File: src/rtl/display_arbiter_pkg.sv
// Shared types and sizing helpers for the display arbiter slice.
package display_pkg;

    // Arbiter phases: waiting for a requester, or holding the shown value.
    typedef enum logic {
        IDLE  = 1'b0,
        DWELL = 1'b1
    } state_t;

    localparam int DEFAULT_NUM_SRC = 4;
    localparam int DEFAULT_DATA_W  = 32;

    // Width of a source index; never narrower than one bit.
    function automatic int src_idx_w(input int num_src);
        return (num_src > 1) ? $clog2(num_src) : 1;
    endfunction

endpackage

File: src/rtl/display_arbiter_if.sv
// Bundle of request/data inputs and display-driver outputs around the arbiter.
interface display_arbiter_if
    import display_pkg::*;
#(
    parameter int NUM_SRC = DEFAULT_NUM_SRC,
    parameter int DATA_W  = DEFAULT_DATA_W
);
    localparam int IDX_W = src_idx_w(NUM_SRC);

    logic [NUM_SRC-1:0]        req;
    logic [NUM_SRC*DATA_W-1:0] data;
    logic [NUM_SRC-1:0]        grant;
    logic                      load;
    logic [DATA_W-1:0]         number;
    logic [IDX_W-1:0]          active_src;
    logic                      busy;

    // Producer side: raises requests and presents values.
    modport master (
        output req, data,
        input  grant, load, number, active_src, busy
    );

    // Arbiter side: consumes requests, drives the display driver.
    modport slave (
        input  req, data,
        output grant, load, number, active_src, busy
    );

endinterface

File: src/rtl/display_arbiter_rr_arbiter.sv
// Combinational round-robin pick: first set request after `last`, wrapping.
module rr_arbiter
    import display_pkg::*;
#(
    parameter int NUM_SRC = DEFAULT_NUM_SRC,
    parameter int IDX_W   = src_idx_w(NUM_SRC)
) (
    input  logic [NUM_SRC-1:0] req,
    input  logic [IDX_W-1:0]   last,
    output logic [IDX_W-1:0]   winner,
    output logic               any_req
);

    logic [IDX_W-1:0]   cand [NUM_SRC];
    logic [NUM_SRC-1:0] hit;

    // Candidate gi is the source gi+1 positions after the last winner.
    genvar gi;
    generate
        for (gi = 0; gi < NUM_SRC; gi++) begin : g_cand
            assign cand[gi] = IDX_W'((int'(last) + 1 + gi) % NUM_SRC);
            assign hit[gi]  = req[cand[gi]];
        end
    endgenerate

    // Nearest requesting candidate wins; scanning downward lets the lowest offset overwrite.
    always_comb begin
        winner  = '0;
        any_req = 1'b0;
        for (int k = NUM_SRC - 1; k >= 0; k--) begin
            if (hit[k]) begin
                winner  = cand[k];
                any_req = 1'b1;
            end
        end
    end

endmodule

File: src/rtl/display_arbiter.sv
// Shares one seven-segment driver among several requesters: round-robin grant,
// one-cycle load pulse with the captured word, then a minimum dwell.
module display_arbiter
    import display_pkg::*;
#(
    parameter int NUM_SRC      = DEFAULT_NUM_SRC,
    parameter int DATA_W       = DEFAULT_DATA_W,
    parameter int DWELL_CYCLES = 1000
) (
    input  logic             clk,
    input  logic             rst,
    display_arbiter_if.slave bus
);

    localparam int IDX_W = src_idx_w(NUM_SRC);
    localparam int CNT_W = $clog2(DWELL_CYCLES + 1);

    state_t              state_reg, state_next;
    logic [CNT_W-1:0]    cnt_reg, cnt_next;
    logic [IDX_W-1:0]    last_reg, last_next;
    logic [NUM_SRC-1:0]  grant_reg, grant_next;
    logic                load_reg, load_next;
    logic [DATA_W-1:0]   number_reg, number_next;
    logic [IDX_W-1:0]    active_reg, active_next;

    logic [IDX_W-1:0]    winner;
    logic                any_req;

    rr_arbiter #(
        .NUM_SRC (NUM_SRC),
        .IDX_W   (IDX_W)
    ) u_rr (
        .req     (bus.req),
        .last    (last_reg),
        .winner  (winner),
        .any_req (any_req)
    );

    // State register; reset returns to IDLE at once, even mid-dwell.
    always_ff @(posedge clk or negedge rst) begin
        if (!rst) begin
            state_reg <= IDLE;
        end else begin
            state_reg <= state_next;
        end
    end

    // Capture, pulse and dwell-counter registers; last starts at the top so source 0 wins first.
    always_ff @(posedge clk or negedge rst) begin
        if (!rst) begin
            cnt_reg    <= '0;
            last_reg   <= IDX_W'(NUM_SRC - 1);
            grant_reg  <= '0;
            load_reg   <= 1'b0;
            number_reg <= '0;
            active_reg <= '0;
        end else begin
            cnt_reg    <= cnt_next;
            last_reg   <= last_next;
            grant_reg  <= grant_next;
            load_reg   <= load_next;
            number_reg <= number_next;
            active_reg <= active_next;
        end
    end

    // Next-state and register updates: grant from IDLE, count down in DWELL ignoring requests.
    always_comb begin
        state_next  = state_reg;
        cnt_next    = cnt_reg;
        last_next   = last_reg;
        grant_next  = '0;
        load_next   = 1'b0;
        number_next = number_reg;
        active_next = active_reg;
        case (state_reg)
            IDLE: begin
                if (any_req) begin
                    number_next = bus.data[int'(winner)*DATA_W +: DATA_W];
                    grant_next  = NUM_SRC'(1) << winner;
                    load_next   = 1'b1;
                    active_next = winner;
                    last_next   = winner;
                    cnt_next    = CNT_W'(DWELL_CYCLES - 1);
                    state_next  = DWELL;
                end
            end
            DWELL: begin
                if (cnt_reg != '0) begin
                    cnt_next = cnt_reg - CNT_W'(1);
                end else begin
                    state_next = IDLE;
                end
            end
            default: begin
                state_next = IDLE;
            end
        endcase
    end

    assign bus.grant      = grant_reg;
    assign bus.load       = load_reg;
    assign bus.number     = number_reg;
    assign bus.active_src = active_reg;
    assign bus.busy       = (state_reg == DWELL);

endmodule

File: src/flat_wrapper.sv
// flat-port wrapper written by rule: the top's interface ports become plain ports
module display_arbiter_flat import display_pkg::*;
#(
    parameter int NUM_SRC      = DEFAULT_NUM_SRC,
    parameter int DATA_W       = DEFAULT_DATA_W,
    parameter int DWELL_CYCLES = 1000
)
  (clk, rst, bus_req, bus_data, bus_grant, bus_load, bus_number, bus_active_src, bus_busy);
  display_arbiter_if #(.NUM_SRC(NUM_SRC), .DATA_W(DATA_W)) bus_i ();
  input  logic clk;
  input  logic rst;
  input wire logic [$bits(bus_i.req)-1:0] bus_req;
  input wire logic [$bits(bus_i.data)-1:0] bus_data;
  output wire logic [$bits(bus_i.grant)-1:0] bus_grant;
  output wire logic [$bits(bus_i.load)-1:0] bus_load;
  output wire logic [$bits(bus_i.number)-1:0] bus_number;
  output wire logic [$bits(bus_i.active_src)-1:0] bus_active_src;
  output wire logic [$bits(bus_i.busy)-1:0] bus_busy;
  assign bus_i.req = bus_req;
  assign bus_i.data = bus_data;
  assign bus_grant = bus_i.grant;
  assign bus_load = bus_i.load;
  assign bus_number = bus_i.number;
  assign bus_active_src = bus_i.active_src;
  assign bus_busy = bus_i.busy;
  display_arbiter #(.NUM_SRC(NUM_SRC), .DATA_W(DATA_W), .DWELL_CYCLES(DWELL_CYCLES)) u_core (.clk(clk), .rst(rst), .bus(bus_i));
endmodule
File: config.mk
export PLATFORM = ihp-sg13g2
export DESIGN_NAME = display_arbiter_flat
export DESIGN_NICKNAME = d
export VERILOG_FILES = /design/src/rtl/display_arbiter_pkg.sv /design/src/rtl/display_arbiter_if.sv /design/src/rtl/display_arbiter_rr_arbiter.sv /design/src/rtl/display_arbiter.sv /design/src/flat_wrapper.sv
export SDC_FILE = /design/constraint.sdc
export NUM_CORES = 1
export LEC_CHECK = 0
export BUFFER_PORTS_ARGS = -buffer_cell sg13g2_buf_2
export CAP_MARGIN = 20
export CELL_PAD_IN_SITES_DETAIL_PLACEMENT = 1
export CELL_PAD_IN_SITES_GLOBAL_PLACEMENT = 1
export CORE_UTILIZATION = 34
export DETAILED_ROUTE_END_ITERATION = 10
export MAX_ROUTING_LAYER = Metal4
export PLACE_DENSITY = 0.76
export SLEW_MARGIN = 20
export SYNTH_ARGS = -nofsm -noshare
export SYNTH_HDL_FRONTEND = slang
export SYNTH_HIERARCHICAL = 1
export SYNTH_SLANG_ARGS = --single-unit
export TNS_END_PERCENT = 50
File: constraint.sdc
create_clock -name clk -period 1.4 [get_ports clk]
set_clock_uncertainty 0.1 [all_clocks]
set_input_delay 0.14 -clock clk [delete_from_list [all_inputs] [get_ports clk]]
set_output_delay 0.14 -clock clk [all_outputs]
set_load 0.05 [all_outputs]
Word-level counts from Yosys, hierarchy flattened
Index checks and enable logic that the tools add are counted.
{"block": "word_totals", "ff_bits": 52, "latch_bits": 0, "ram_bits": 0, "rom_bits": 0, "inputBits": 134, "out_inout_bits": 40, "elab_cells": 49, "mem_count": 0}
{"block": "classes", "addsub": 5, "mul": 0, "div_mod_pow": 0, "n_lt_le_gt_ge": 4, "eq_ne": 2, "shift": 2, "n_mux": 25, "n_bitwise": 1, "reduce_logical": 3}
{"cell": "$shiftx A128 B8 Y32", "n": 1}
{"cell": "$mux W10", "n": 2}
{"cell": "$pmux W10 S2", "n": 1}
{"cell": "$lt A2 B3 Y1 const B", "n": 4}
{"cell": "$mux W1", "n": 11}
{"cell": "$reduce_bool A10 Y1", "n": 1}
{"cell": "$sub A10 B1 Y10 const B", "n": 1}
{"cell": "$bmux W1 S2", "n": 4}
{"cell": "$mux W2", "n": 4}
{"cell": "$mux W4", "n": 2}
{"cell": "$add A2 B2 Y2 const B", "n": 3}
{"cell": "$reduce_and A2 Y1", "n": 2}
{"cell": "$shl A1 B2 Y4 const A", "n": 1}
{"cell": "$add A2 B1 Y2 const B", "n": 1}
{"cell": "$ne A2 B1 Y1 const B", "n": 1}
{"cell": "$ne A2 B2 Y1 const B", "n": 1}
{"cell": "$pmux W1 S2", "n": 1}
{"cell": "$not A1 Y1", "n": 1}

Logic depth before layout (Yosys ltp)
Gate-level depths: netlist of run 1.
{"block": "logic_depth", "ltp_word": 11, "mapped_depth": 8}

By module
The synthesis of run 1 kept the hierarchy.
{"mod": "display_arbiter", "n_inst": 1, "cells_each": 195, "area_per_inst_um2": 5156.4}
{"mod": "rr_arbiter", "n_inst": 1, "cells_each": 15, "area_per_inst_um2": 141.5}

Worst setup path before layout of run 1
No wires, ideal clock.
{"block": "synth_timing", "path_kind": "register to register", "start": "register u_core.last_reg[1]", "end": "register u_core.number_reg[13] (netlist: u_core/bus.number[13])", "setup_ps": 123, "arrival_ps": 1063, "path_slack_ps": 114, "stages_incl_launch_ff": 9, "n_path_buf": 2, "period_less_slack_ps": 1286, "path_cell_list": "dfrbpq_1 -> inv_1 -> a21oi_1 -> a21oi_1 -> a21oi_1 -> buf_8 -> buf_4 -> mux4_1 -> mux2_1"}
{"block": "synth_via", "elab_chain_cells": 9}
{"element": "start: declaration", "line_no": "display_arbiter.sv:20", "text": "logic [IDX_W-1:0] last_reg, last_next;"}
{"element": "start signal: assignment", "line_no": "display_arbiter.sv:52", "text": "last_reg <= IDX_W'(NUM_SRC - 1);"}
{"element": "start signal: assignment", "line_no": "display_arbiter.sv:59", "text": "last_reg <= last_next;"}
{"element": "$add A2 B1 Y2 *", "line_no": "display_arbiter_rr_arbiter.sv:21", "text": "assign cand[gi] = IDX_W'((int'(last) + 1 + gi) % NUM_SRC);"}
{"element": "$add A2 B2 Y2", "line_no": "display_arbiter_rr_arbiter.sv:21"}
{"element": "$bmux W1 S2", "line_no": "display_arbiter_rr_arbiter.sv:22", "text": "assign hit[gi] = req[cand[gi]];"}
{"element": "$mux W1 (not written as such)", "line_no": "display_arbiter_rr_arbiter.sv:22"}
{"element": "$mux W2 (3 in series)", "line_no": "display_arbiter_rr_arbiter.sv:31", "text": "if (hit[k]) begin"}
{"element": "$mux W2 *", "line_no": "display_arbiter_rr_arbiter.sv:31"}
{"element": "net u_core.winner[1]", "line_no": "display_arbiter.sv:26", "text": "logic [IDX_W-1:0] winner;"}
{"element": "$shiftx A128 B8 Y32 *", "line_no": "display_arbiter.sv:79", "text": "number_next = bus.data[int'(winner)*DATA_W +: DATA_W];"}
{"element": "end signal: assignment", "line_no": "display_arbiter.sv:62", "text": "number_reg <= number_next;"}
{"element": "end: declaration", "line_no": "display_arbiter.sv:23", "text": "logic [DATA_W-1:0] number_reg, number_next;"}
Mark *: on every way through the listed nets, which the timed path passes. The rest lies on a longest branch. The select of a mux whose other input is x is not followed.
A chain may end at the register's enable or synchronous reset.

Final worst setup path of run 1
{"block": "layout_timing", "start": "register u_core.last_reg[1]", "end": "register u_core.number_reg[1] (netlist: u_core/bus.number[1])"}
Same word-level chain as after synthesis.

==> impl_results.md, run 1 <==
* Final ANT Viol Nets at 0
* Post-Place Cells at 404
* Metal4 Usage GRT at 0%
* Reg2Reg Setup Slack at 80 ps
* Mapped Area at 0.00530 mm^2
* Vias per std cell at 5.75
* Initial core utilization at 35.2%
* Peak VDD IR at 6.18 mV
* DR iter-0 viols at 88
* Vias in the first global route at 2,849
* Largest register FFs at 32
* Slew Viols, Final at 0
* Fmax at around 0.76 GHz
* Tightest Pin Transition at 250 ps
* Global-route wire length before repair at ~21,000 um
* Final Hold Slack at about 65 ps
* Setup TNS at 0 ps
* # fillers at 994
* Max-capacitance violation count at 0
* Final hold vios at 0
* H-tree depth at 3
* Initial antenna violation count at 0
* Largest net degree at the start of global routing at 9
* DR DRC count at 0
* Most common cell after layout, fill and taps aside: buf_2
* RSZ-0062 raised after global routing: no
* Vias at 2,409
* RePlAce Congestion at 0.788
* Startpoint Class: flip-flop
* Total wire length at 14,200 um
* Core area at 0.0150 mm^2
* Top cells by area, synth: dfrbpq_1 (48%), mux4_1 (23%), mux2_1 (12%), buf_8 (2.2%), o21ai_1 (2.2%)
* CP peak stage delay at 200 ps
* Ys flop type: dfrbpq_1
* Crit Path Category: reg2reg
* Yosys top cell area share at 48.1%
* Setup-failing EPs final at 0
* Clk sinks at 52
* Synth Instances at 210
* Final cell count without fillers at 419
* Root Buffer: buf_4
* Chip height at about 160 um
* Worst Path Required at 1410 ps
* GR Layer Usage Metal2 at between 15 and 20%
* Clock buffer depth at 2
* Crit. End Element: flip-flop
* Final net count at 551
* Full die area at between 0.02 and 0.03 mm^2
* Period utilization at 94.0%
* Routed WL per cell at approximately 34 um
* Worst-Skew Late Latency at ~230 ps
* Top cell type by total area after synthesis: dfrbpq_1
* IO Port Bufs at 173
* TritonCTS clock tree: built
* Metal3 Use GR at between 10 and 15%
* Syn Area/Cell at ~25 um^2
* Seq cells post-synth at 52
* Crit Path Max Fanout at 8
* Slowest stage cell on the critical path: dfrbpq_1
* Total leakage power at 501 nW
* Rows at 32
* Status: complete, no violations
* Clock transition at path regs at 50 ps
* Post-Syn Nets at 344
* # Taps at 0
* DP HPWL at roughly 12,000 um
* Sequential-to-total area share from yosys stat at between 40 and 50%
* Post-synth cell types at 28
* Post-CTS Hold Fix Bufs at 0
* Antenna Cells at 0
* Crit path time final at approximately 1300 ps
* Chip width at between 150 and 200 um
* GR Overflow Total at 0
* WP data arrival at 1330 ps
* Num CTS Buffers at 9
* Busiest grt layer: Metal2
* Slew HR at 90.0%
* Commonest non-fill, non-tap cells in the layout: buf_2 (179), dfrbpq_1 (52), mux2_1 (34), mux4_1 (32), buf_1 (20)
* # IOs at between 150 and 200
* GRT Util Overall at 10.3%
* Max-fanout violation count at 0
* P&R area growth vs syn at 36.3%
* First-pass DRT Iterations at 4
* Synth warn at 5
* Share of layout cells above drive strength 1 at 49.4%
* Pwr dens at 488 mW/mm^2
* CP cell instances: inv_2 -> mux2_1 -> a22oi_1 -> o21ai_1 -> buf_2 -> buf_8 -> buf_8 -> mux4_1 -> mux2_1
* Hold crit path type: in2async
## power by group
part / total [mW] / switching (mW) / internal [mW]
sequential: 2.23 / 0.0760 / 2.16
clock: 0.568 / 0.322 / 0.246
combinational: 0.722 / 0.294 / 0.428
total: 3.52 / 0.692 / 2.83
## synth_stat cells (3+ instances only)
cell type and n:
a21oi_1 9, mux4_1 32, nand2b_1 4, mux2_1 34, nand2_1 6, inv_1 9, o21ai_1 13, a22oi_1 3
buf_8 5, buf_4 3, buf_2 4, dfrbpq_1 52, nor3_1 3, nor2_1 11, nand3_1 3
## critical path: cells and delay by family, from the launching register on
family          cells  cell delay, ps
flops               1             200
compound gates      2             150
mux                 3             410
buf+inv             4             340
## logic make-up after synthesis
group                  share of synthesized area, %
flip-flops                                     48.1
multiplexers                                   34.7
AO/OA/AOI/OAI                                  4.62
AND/OR/NAND/NOR                                7.71
buffers and inverters                          4.93
## stage by stage
step                      area [um^2]  power [mW]  setup WS (ps)  utilization, %
after CTS                        7190        3.54           18.5            47.8
after floorplan                  5300        2.70            114               -
after detailed placement         7030        2.98          -8.08            46.8
after global placement           7030        2.95           71.5            46.8
after global routing             7220        3.68           4.50            48.0
final                            7220        3.52           83.9            48.0
## layout make-up
| class | instances | area [um^2] | share of cell area [%] |
|---|---|---|---|
| clock buffers | 9 | 131 | 1.81 |
| clock inverters | 4 | 21.8 | 0.301 |
| inverters | 11 | 65.3 | 0.904 |
| multi-input cells | 135 | 2490 | 34.5 |
| repair buffers | 208 | 1960 | 27.2 |
| flip-flops and latches | 52 | 2550 | 35.3 |
## repair_timing
item                                    in CTS  in global routing
setup buffers                                1                  1
pin swaps                                    1                  1
endpoints found under the setup margin       8                 24
hold endpoints to repair                     0                  0
gates resized for setup                      1                  5
## layer usage
layer	part of all wire [%]	routed length, um	vias up
Metal1	-	-	1290
Metal2	50	7130	1113
Metal3	50	7060	6
Metal4	0.15	21	0
Metal5	0	0	-
## worst paths after layout
path | from | to | cells after the start
worst max-delay path | u_core/last_reg[1]$_DFFE_PN1P_ | u_core/bus.number[1]$_DFFE_PN0P_ | 9
worst max register to register | u_core/last_reg[1]$_DFFE_PN1P_ | u_core/bus.number[1]$_DFFE_PN0P_ | 9
worst min register to register | u_core/cnt_reg[8]$_DFFE_PN0P_ | u_core/cnt_reg[8]$_DFFE_PN0P_ | 1
min in group clk | bus_data[69] | u_core/bus.number[5]$_DFFE_PN0P_ | 3
worst min-delay path | rst | u_core/bus.number[21]$_DFFE_PN0P_ | 1
max in group asynchronous | rst | u_core/bus.number[25]$_DFFE_PN0P_ | 3
Note: power is estimated with default switching activity, not from simulation.
==> run 2, diff against run 1 <==
--- a/config.mk
+++ b/config.mk
@@ -9,10 +9,12 @@
 export CAP_MARGIN = 20
 export CELL_PAD_IN_SITES_DETAIL_PLACEMENT = 1
 export CELL_PAD_IN_SITES_GLOBAL_PLACEMENT = 1
+export CORE_ASPECT_RATIO = 1.2
 export CORE_UTILIZATION = 34
 export DETAILED_ROUTE_END_ITERATION = 10
 export MAX_ROUTING_LAYER = Metal4
 export PLACE_DENSITY = 0.76
+export SETUP_SLACK_MARGIN = 0.5
 export SLEW_MARGIN = 20
 export SYNTH_ARGS = -nofsm -noshare
 export SYNTH_HDL_FRONTEND = slang
==> impl_results.md, run 2 (same netlist as run 1, synthesis figures left out) <==
* RSZ-0062 raised after global routing: yes
* Tightest Pin Transition at 274 ps (+23.4 ps)
* CP startpoint: u_core/last_reg[1]$_DFFE_PN1P_
* WP data arrival at 1270 ps (-60 ps)
* Setup-failing EPs final at 0 (unchanged)
* Global-route wire length before repair at 19,700 um (-6.1%)
* DR iter-0 viols at 103 (+17%)
* Clock buffer depth at 2 (unchanged)
* Wl on Metal2 at 8290 um (+16%)
* Crit Reg-Reg Endpoint: u_core/bus.number[15]$_DFFE_PN0P_
* Total leakage power at 492 nW (-1.9%)
* DR DRC count at 0 (unchanged)
* Root Buffer: buf_4
* GR Overflow Total at 0 (unchanged)
* CP cell instances: inv_4 -> buf_1 -> a21oi_2 -> a21oi_2 -> buf_8 -> buf_8 -> mux4_1 -> mux2_1
* Fmax at 0.795 GHz (+4.7%)
* Combinational power share at 21.2% (+0.7 points)
* Peak VDD IR at 5.80 mV (-6.2%)
* Top cell family by delay on the critical path: multiplexers
* DP HPWL at 11,700 um (-3.4%)
* Status: complete, no violations
* Crit Path Category: reg2reg
* Total power at 3.54 mW (+0.54%)
* # IOs at 174 (unchanged)
* Final hold vios at 0 (unchanged)
* Share of layout cells above drive strength 1 at 51.1% (+1.7 points)
* Slowest stage cell on the critical path: mux4_1
* Most common cell after layout, fill and taps aside: buf_2
* WP buf/inv at 4 (unchanged)
* Setup TNS at 0 ps (unchanged)
* Core area at 0.0150 mm^2 (-0.34%)
* P&R area growth vs syn at 39.1%
* Slew Viols, Final at 0 (unchanged)
* Max-fanout violation count at 0 (unchanged)
* Num CTS Buffers at 9 (unchanged)
* Pwr dens at 481 mW/mm^2 (-1.4%)
* Full die area at 0.0256 mm^2 (+0.14%)
* Clk sinks at 52 (unchanged)
* CP peak stage delay at 240 ps (+40 ps)
* Worst-Skew Late Latency at 230 ps (about the same)
* Period utilization at 89.8% (-4.2 points)
* Fin util at 49.2% (+1.1 points)
* Crit. End Element: flip-flop
* First-pass DRT Iterations at 4 (unchanged)
* Hold crit path type: in2async
* Pint at 2.86 mW (+0.89%)
* Worst Path Required at 1410 ps (about the same)
* Commonest non-fill, non-tap cells in the layout: buf_2 (176), dfrbpq_1 (51), mux2_1 (34), mux4_1 (32), buf_1 (19)
* Crit Path Max Fanout at 8 (unchanged)
* Clock share of power at 15.7% (-0.4 points)
* Slew HR at 89.1% (-0.93 points)
* Routed wl Metal3 at 5400 um (-24%)
* Reg2Reg Launch Point: u_core/last_reg[1]$_DFFE_PN1P_
* Total wire length at 13,700 um (-3.4%)
* Initial core utilization at 35.4% (+0.12 points)
* GRT Util Overall at 9.82% (-0.46 points)
* Max-capacitance violation count at 0 (unchanged)
* H-tree depth at 3 (unchanged)
* Sw frac at 19.4% (-0.28 points)
* Vias at 2,379 (-1.2%)
* Worst r2r path cells at 8 (-1)
* RePlAce Congestion at 0.764 (-3.0%)
* TritonCTS clock tree: built
* Startpoint Class: flip-flop
* Final net count at 551 (unchanged)
* Crit path time final at 1260 ps (-58.6 ps)
* Reg2Reg Setup Slack at 140 ps (+60 ps)
* Largest net degree at the start of global routing at 9 (unchanged)
* Routed WL per cell at 32.8 um (-3.4%)
* Final Hold Slack at 140 ps (+75.0 ps)
* Net load switching power at 0.686 mW (-0.88%)
* Vias in the first global route at 2,681 (-5.9%)
* Largest register FFs at 32 (unchanged)
* Initial antenna violation count at 0 (unchanged)
* Chip width at 149 um (-6.8%)
* Rows at 35 (+9.4%)
* Clock transition at path regs at 50 ps (about the same)
* Metal4 WL post-DR at 44 um (+110%)
* # fillers at 986 (-0.80%)
* Final ANT Viol Nets at 0 (unchanged)
* Vias per std cell at 5.68 (-1.2%)
* Sequential share of power at 63.1% (-0.3 points)
* IO Port Bufs at 173 (unchanged)
* Chip height at 172 um (+7.5%)
* # Taps at 0 (unchanged)
* Antenna Cells at 0 (unchanged)
-- run 2: cell types whose count changed in the layout (fill, tap and decap cells not counted), moves of 2 or more --
cell	change
buf_16	+3
inv_1	-2
a21oi_1	-2
buf_2	-3
a21oi_2	+2
-- run 2: layout make-up --
class                   count  area [um^2]  share of cell area (%)
inverters                  11         72.6                   0.985
repair buffers            208         2080                    28.2
multi-input cells         135         2510                    34.1
clock inverters             4         21.8                   0.295
flip-flops and latches     52         2550                    34.6
clock buffers               9          131                    1.77
-- run 2: what timing repair did --
| action | in CTS | in global routing |
|---|---|---|
| setup buffers | 2 | 1 |
| hold buffers | 1 | 0 |
| setup endpoints to repair | 52 | 53 |
| pin swaps | 1 | 0 |
| gates resized for setup | 9 | 3 |
| hold endpoints to repair | 1 | 0 |
-- run 2: worst register-to-register path, stage by stage, from the launching register on --
cell and delay (ps):
dfrbpq_2 200, inv_4 40, buf_1 80, a21oi_2 60, a21oi_2 90, buf_8 110
buf_8 110, mux4_1 240, mux2_1 120
-- run 2: how the worst max path moves through the flow --
stage	end	slack [ps]	cells past startpoint
detailed placement	u_core/bus.number[14]$_DFFE_PN0P_	40	8
finish	u_core/bus.number[15]$_DFFE_PN0P_	140	8
global route	u_core/bus.number[25]$_DFFE_PN0P_	70	8
global placement	u_core/bus.number[12]$_DFFE_PN0P_	80	8
floorplan	u_core/bus.number[0]$_DFFE_PN0P_	230	8
CTS	u_core/bus.number[31]$_DFFE_PN0P_	130	8
-- run 2: per-layer routing --
layer | track usage [%] | up-vias | share of wire (%)
Metal5 | - | - | 0
Metal4 | 0 | 0 | 0.32
Metal3 | 10.4 | 14 | 39
Metal2 | 18.9 | 1070 | 60
Metal1 | - | 1295 | -
-- run 2: power groups by stage --
stage          Sequential (mW)  Clock, mW  Combinational (mW)
5_1_grt                   2.24      0.636               0.801
3_5_place_dp              2.26          0               0.718
2_1_floorplan             2.28          0               0.459
3_3_place_gp              2.26          0               0.697
6_report                  2.24      0.556               0.750
4_1_cts                   2.23      0.582               0.747
-- run 2: per-stage QoR --
stage | cells | cell area, um^2 | setup slack (ps)
after floorplan | 210 | 5440 | 226
after global placement | 402 | 7060 | 80.7
after detailed placement | 402 | 7060 | 36.4
after CTS | 418 | 7330 | 134
after global routing | 419 | 7370 | 69.3
final | 419 | 7370 | 143
==> run 3, diff against run 2 <==
--- a/config.mk
+++ b/config.mk
@@ -14,7 +14,6 @@
 export DETAILED_ROUTE_END_ITERATION = 10
 export MAX_ROUTING_LAYER = Metal4
 export PLACE_DENSITY = 0.76
-export SETUP_SLACK_MARGIN = 0.5
 export SLEW_MARGIN = 20
 export SYNTH_ARGS = -nofsm -noshare
 export SYNTH_HDL_FRONTEND = slang
==> impl_results.md, run 3 (same netlist as run 1, synthesis figures left out) <==
* Antenna Cells at 0 (unchanged)
* TritonCTS clock tree: built
* Metal4 WL post-DR at 168 um (+280%)
* Total power at 3.51 mW (-0.90%)
* Crit Path Category: reg2reg
* Crit Path Max Fanout at 8 (unchanged)
* Setup-failing EPs final at 0 (unchanged)
* RePlAce Congestion at 0.759 (-0.76%)
* Clock buffer depth at 2 (unchanged)
* Slew HR at 89.7% (+0.65 points)
* Routed WL per cell at 32.8 um (about the same)
* Routed wl Metal3 at 5470 um (+1.3%)
* Initial antenna violation count at 0 (unchanged)
* GR Overflow Total at 0 (unchanged)
* Sw frac at 19.2% (-0.14 points)
* Pint at 2.83 mW (-0.73%)
* Final net count at 551 (unchanged)
* # fillers at 989 (+0.30%)
* Period utilization at 94.3% (+4.5 points)
* Wl on Metal2 at 8090 um (-2.4%)
* Full die area at 0.0256 mm^2 (unchanged)
* Final WS setup at 79.8 ps (-62.8 ps)
* Largest net degree at the start of global routing at 9 (unchanged)
* Pwr dens at 482 mW/mm^2 (+0.21%)
* Global-route wire length before repair at 20,000 um (+1.7%)
* Slowest stage cell on the critical path: dfrbpq_1
* GRT Util Overall at 9.87% (+0.044 points)
* Worst Path Required at 1420 ps (about the same)
* Vias at 2,419 (+1.7%)
* Combinational power share at 20.6% (-0.6 points)
* DR iter-0 viols at 79 (-23%)
* DP HPWL at 11,600 um (-0.25%)
* Total wire length at 13,700 um (about the same)
* Worst-Skew Late Latency at 230 ps (about the same)
* Reg2Reg Setup Slack at 80 ps (-60 ps)
* Share of layout cells above drive strength 1 at 51.3% (+0.24 points)
* Highest metal used: Metal4
* Clock transition at path regs at 50 ps (about the same)
* Vias per std cell at 5.77 (+1.7%)
* Peak VDD IR at 4.76 mV (-18%)
* Crit. End Element: flip-flop
* Final hold vios at 0 (unchanged)
* Commonest non-fill, non-tap cells in the layout: buf_2 (178), dfrbpq_1 (52), mux2_1 (34), mux4_1 (32), buf_4 (17)
* WP buf/inv at 3 (-1)
* Total leakage power at 495 nW (+0.75%)
* Hold crit path type: in2async
* Sequential share of power at 63.6% (+0.5 points)
* Tightest Pin Transition at 258 ps (-16.3 ps)
* Num CTS Buffers at 9 (unchanged)
* Largest register FFs at 32 (unchanged)
* Top cell family by delay on the critical path: multiplexers
* Initial core utilization at 35.4% (unchanged)
* # Taps at 0 (unchanged)
* Critical path's most frequent cell: mux2_1
* Most common cell after layout, fill and taps aside: buf_2
* Root Buffer: buf_4
* WP data arrival at 1340 ps (+70 ps)
* Chip height at 172 um (unchanged)
* Crit path time final at 1320 ps (+62.8 ps)
* Register area at 0.00255 mm^2 (about the same)
* CP cell instances: inv_2 -> mux2_1 -> a22oi_1 -> o21ai_1 -> buf_2 -> buf_8 -> mux4_1 -> mux2_1
* Slew Viols, Final at 0 (unchanged)
* Area of the multi-input gates at 0.00250 mm^2 (-0.58%)
* Setup Slack @ Placement at 16.8 ps (-19.6 ps)
* IO Port Bufs at 173 (unchanged)
* H-tree depth at 3 (unchanged)
* Status: complete, no violations
* DR DRC count at 0 (unchanged)
* # IOs at 174 (unchanged)
* Max-fanout violation count at 0 (unchanged)
* First-pass DRT Iterations at 4 (unchanged)
* Clock share of power at 15.9% (+0.2 points)
* Core area at 0.0150 mm^2 (unchanged)
* Setup TNS at 0 ps (unchanged)
* P&R area growth vs syn at 37.5%
* Net load switching power at 0.674 mW (-1.6%)
* Max-capacitance violation count at 0 (unchanged)
* Clk sinks at 52 (unchanged)
* CP peak stage delay at 190 ps (-50 ps)
* Vias in the first global route at 2,740 (+2.2%)
* Chip width at 149 um (unchanged)
* Startpoint Class: flip-flop
* Post-CTS Hold Fix Bufs at 0 (-1)
* Final ANT Viol Nets at 0 (unchanged)
* Fmax at 0.757 GHz (-4.8%)
* Rows at 35 (unchanged)
run 3: cell count changes in the layout (fill, tap and decap cells not counted), moves of 2 or more:
cell / change
buf_4: +6
buf_1: -5
buf_16: -3
a21oi_1: +2
a21oi_2: -2
buf_2: +2
run 3: path summary, 6_finish.rpt:
check	startpoint	endpoint	cells past startpoint
min reg2reg	u_core/cnt_reg[8]$_DFFE_PN0P_	u_core/cnt_reg[8]$_DFFE_PN0P_	1
max	u_core/last_reg[1]$_DFFE_PN1P_	u_core/bus.number[11]$_DFFE_PN0P_	8
min in group clk	bus_data[70]	u_core/bus.number[6]$_DFFE_PN0P_	3
max in group asynchronous	rst	u_core/bus.load$_DFF_PN0_	3
max reg2reg	u_core/last_reg[1]$_DFFE_PN1P_	u_core/bus.number[11]$_DFFE_PN0P_	8
min	rst	u_core/last_reg[1]$_DFFE_PN1P_	1
run 3: power by group through the flow:
stage / Clock [mW] / Sequential [mW] / Combinational, mW
global placement: 0 / 2.25 / 0.681
floorplan: 0 / 2.28 / 0.426
CTS: 0.585 / 2.23 / 0.707
global route: 0.633 / 2.24 / 0.779
detailed placement: 0 / 2.26 / 0.704
finish: 0.556 / 2.23 / 0.722
run 3: final cells by class:
cell class	count	share of cell area (%)
Clock inverter	4	0.299
Timing Repair Buffer	208	27.7
Sequential cell	52	35.0
Multi-Input combinational cell	135	34.3
Inverter	11	0.921
Clock buffer	9	1.79
run 3: metal layers:
metal | vias up | global-route usage (%)
Metal1 | 1293 | -
Metal2 | 1114 | 18.9
Metal3 | 12 | 10.3
Metal4 | 0 | 0.270
Metal5 | - | -
run 3: what timing repair did:
action | CTS | global route
gates resized for setup | 0 | 11
endpoints found under the setup margin | 1 | 33
pin swaps | 0 | 1
setup buffers | 2 | 3
run 3: through the flow:
stage          cells  instance area (um^2)  hold WS (ps)  util, %
6_report         419                  7290          60.4     48.6
5_1_grt          419                  7290          51.3     48.6
3_3_place_gp     401                  7030           168     46.9
3_5_place_dp     401                  7030           179     46.9
4_1_cts          416                  7200          55.8     48.1
2_1_floorplan    210                  5300           137        -
run 3: worst register-to-register path: cells and delay by family, from the launching register on:
kind / cells / stage delay [ps]
muxes: 3 / 400
DFF: 1 / 190
buffers and inverters: 3 / 290
AOI/OAI and AO/OA: 2 / 230
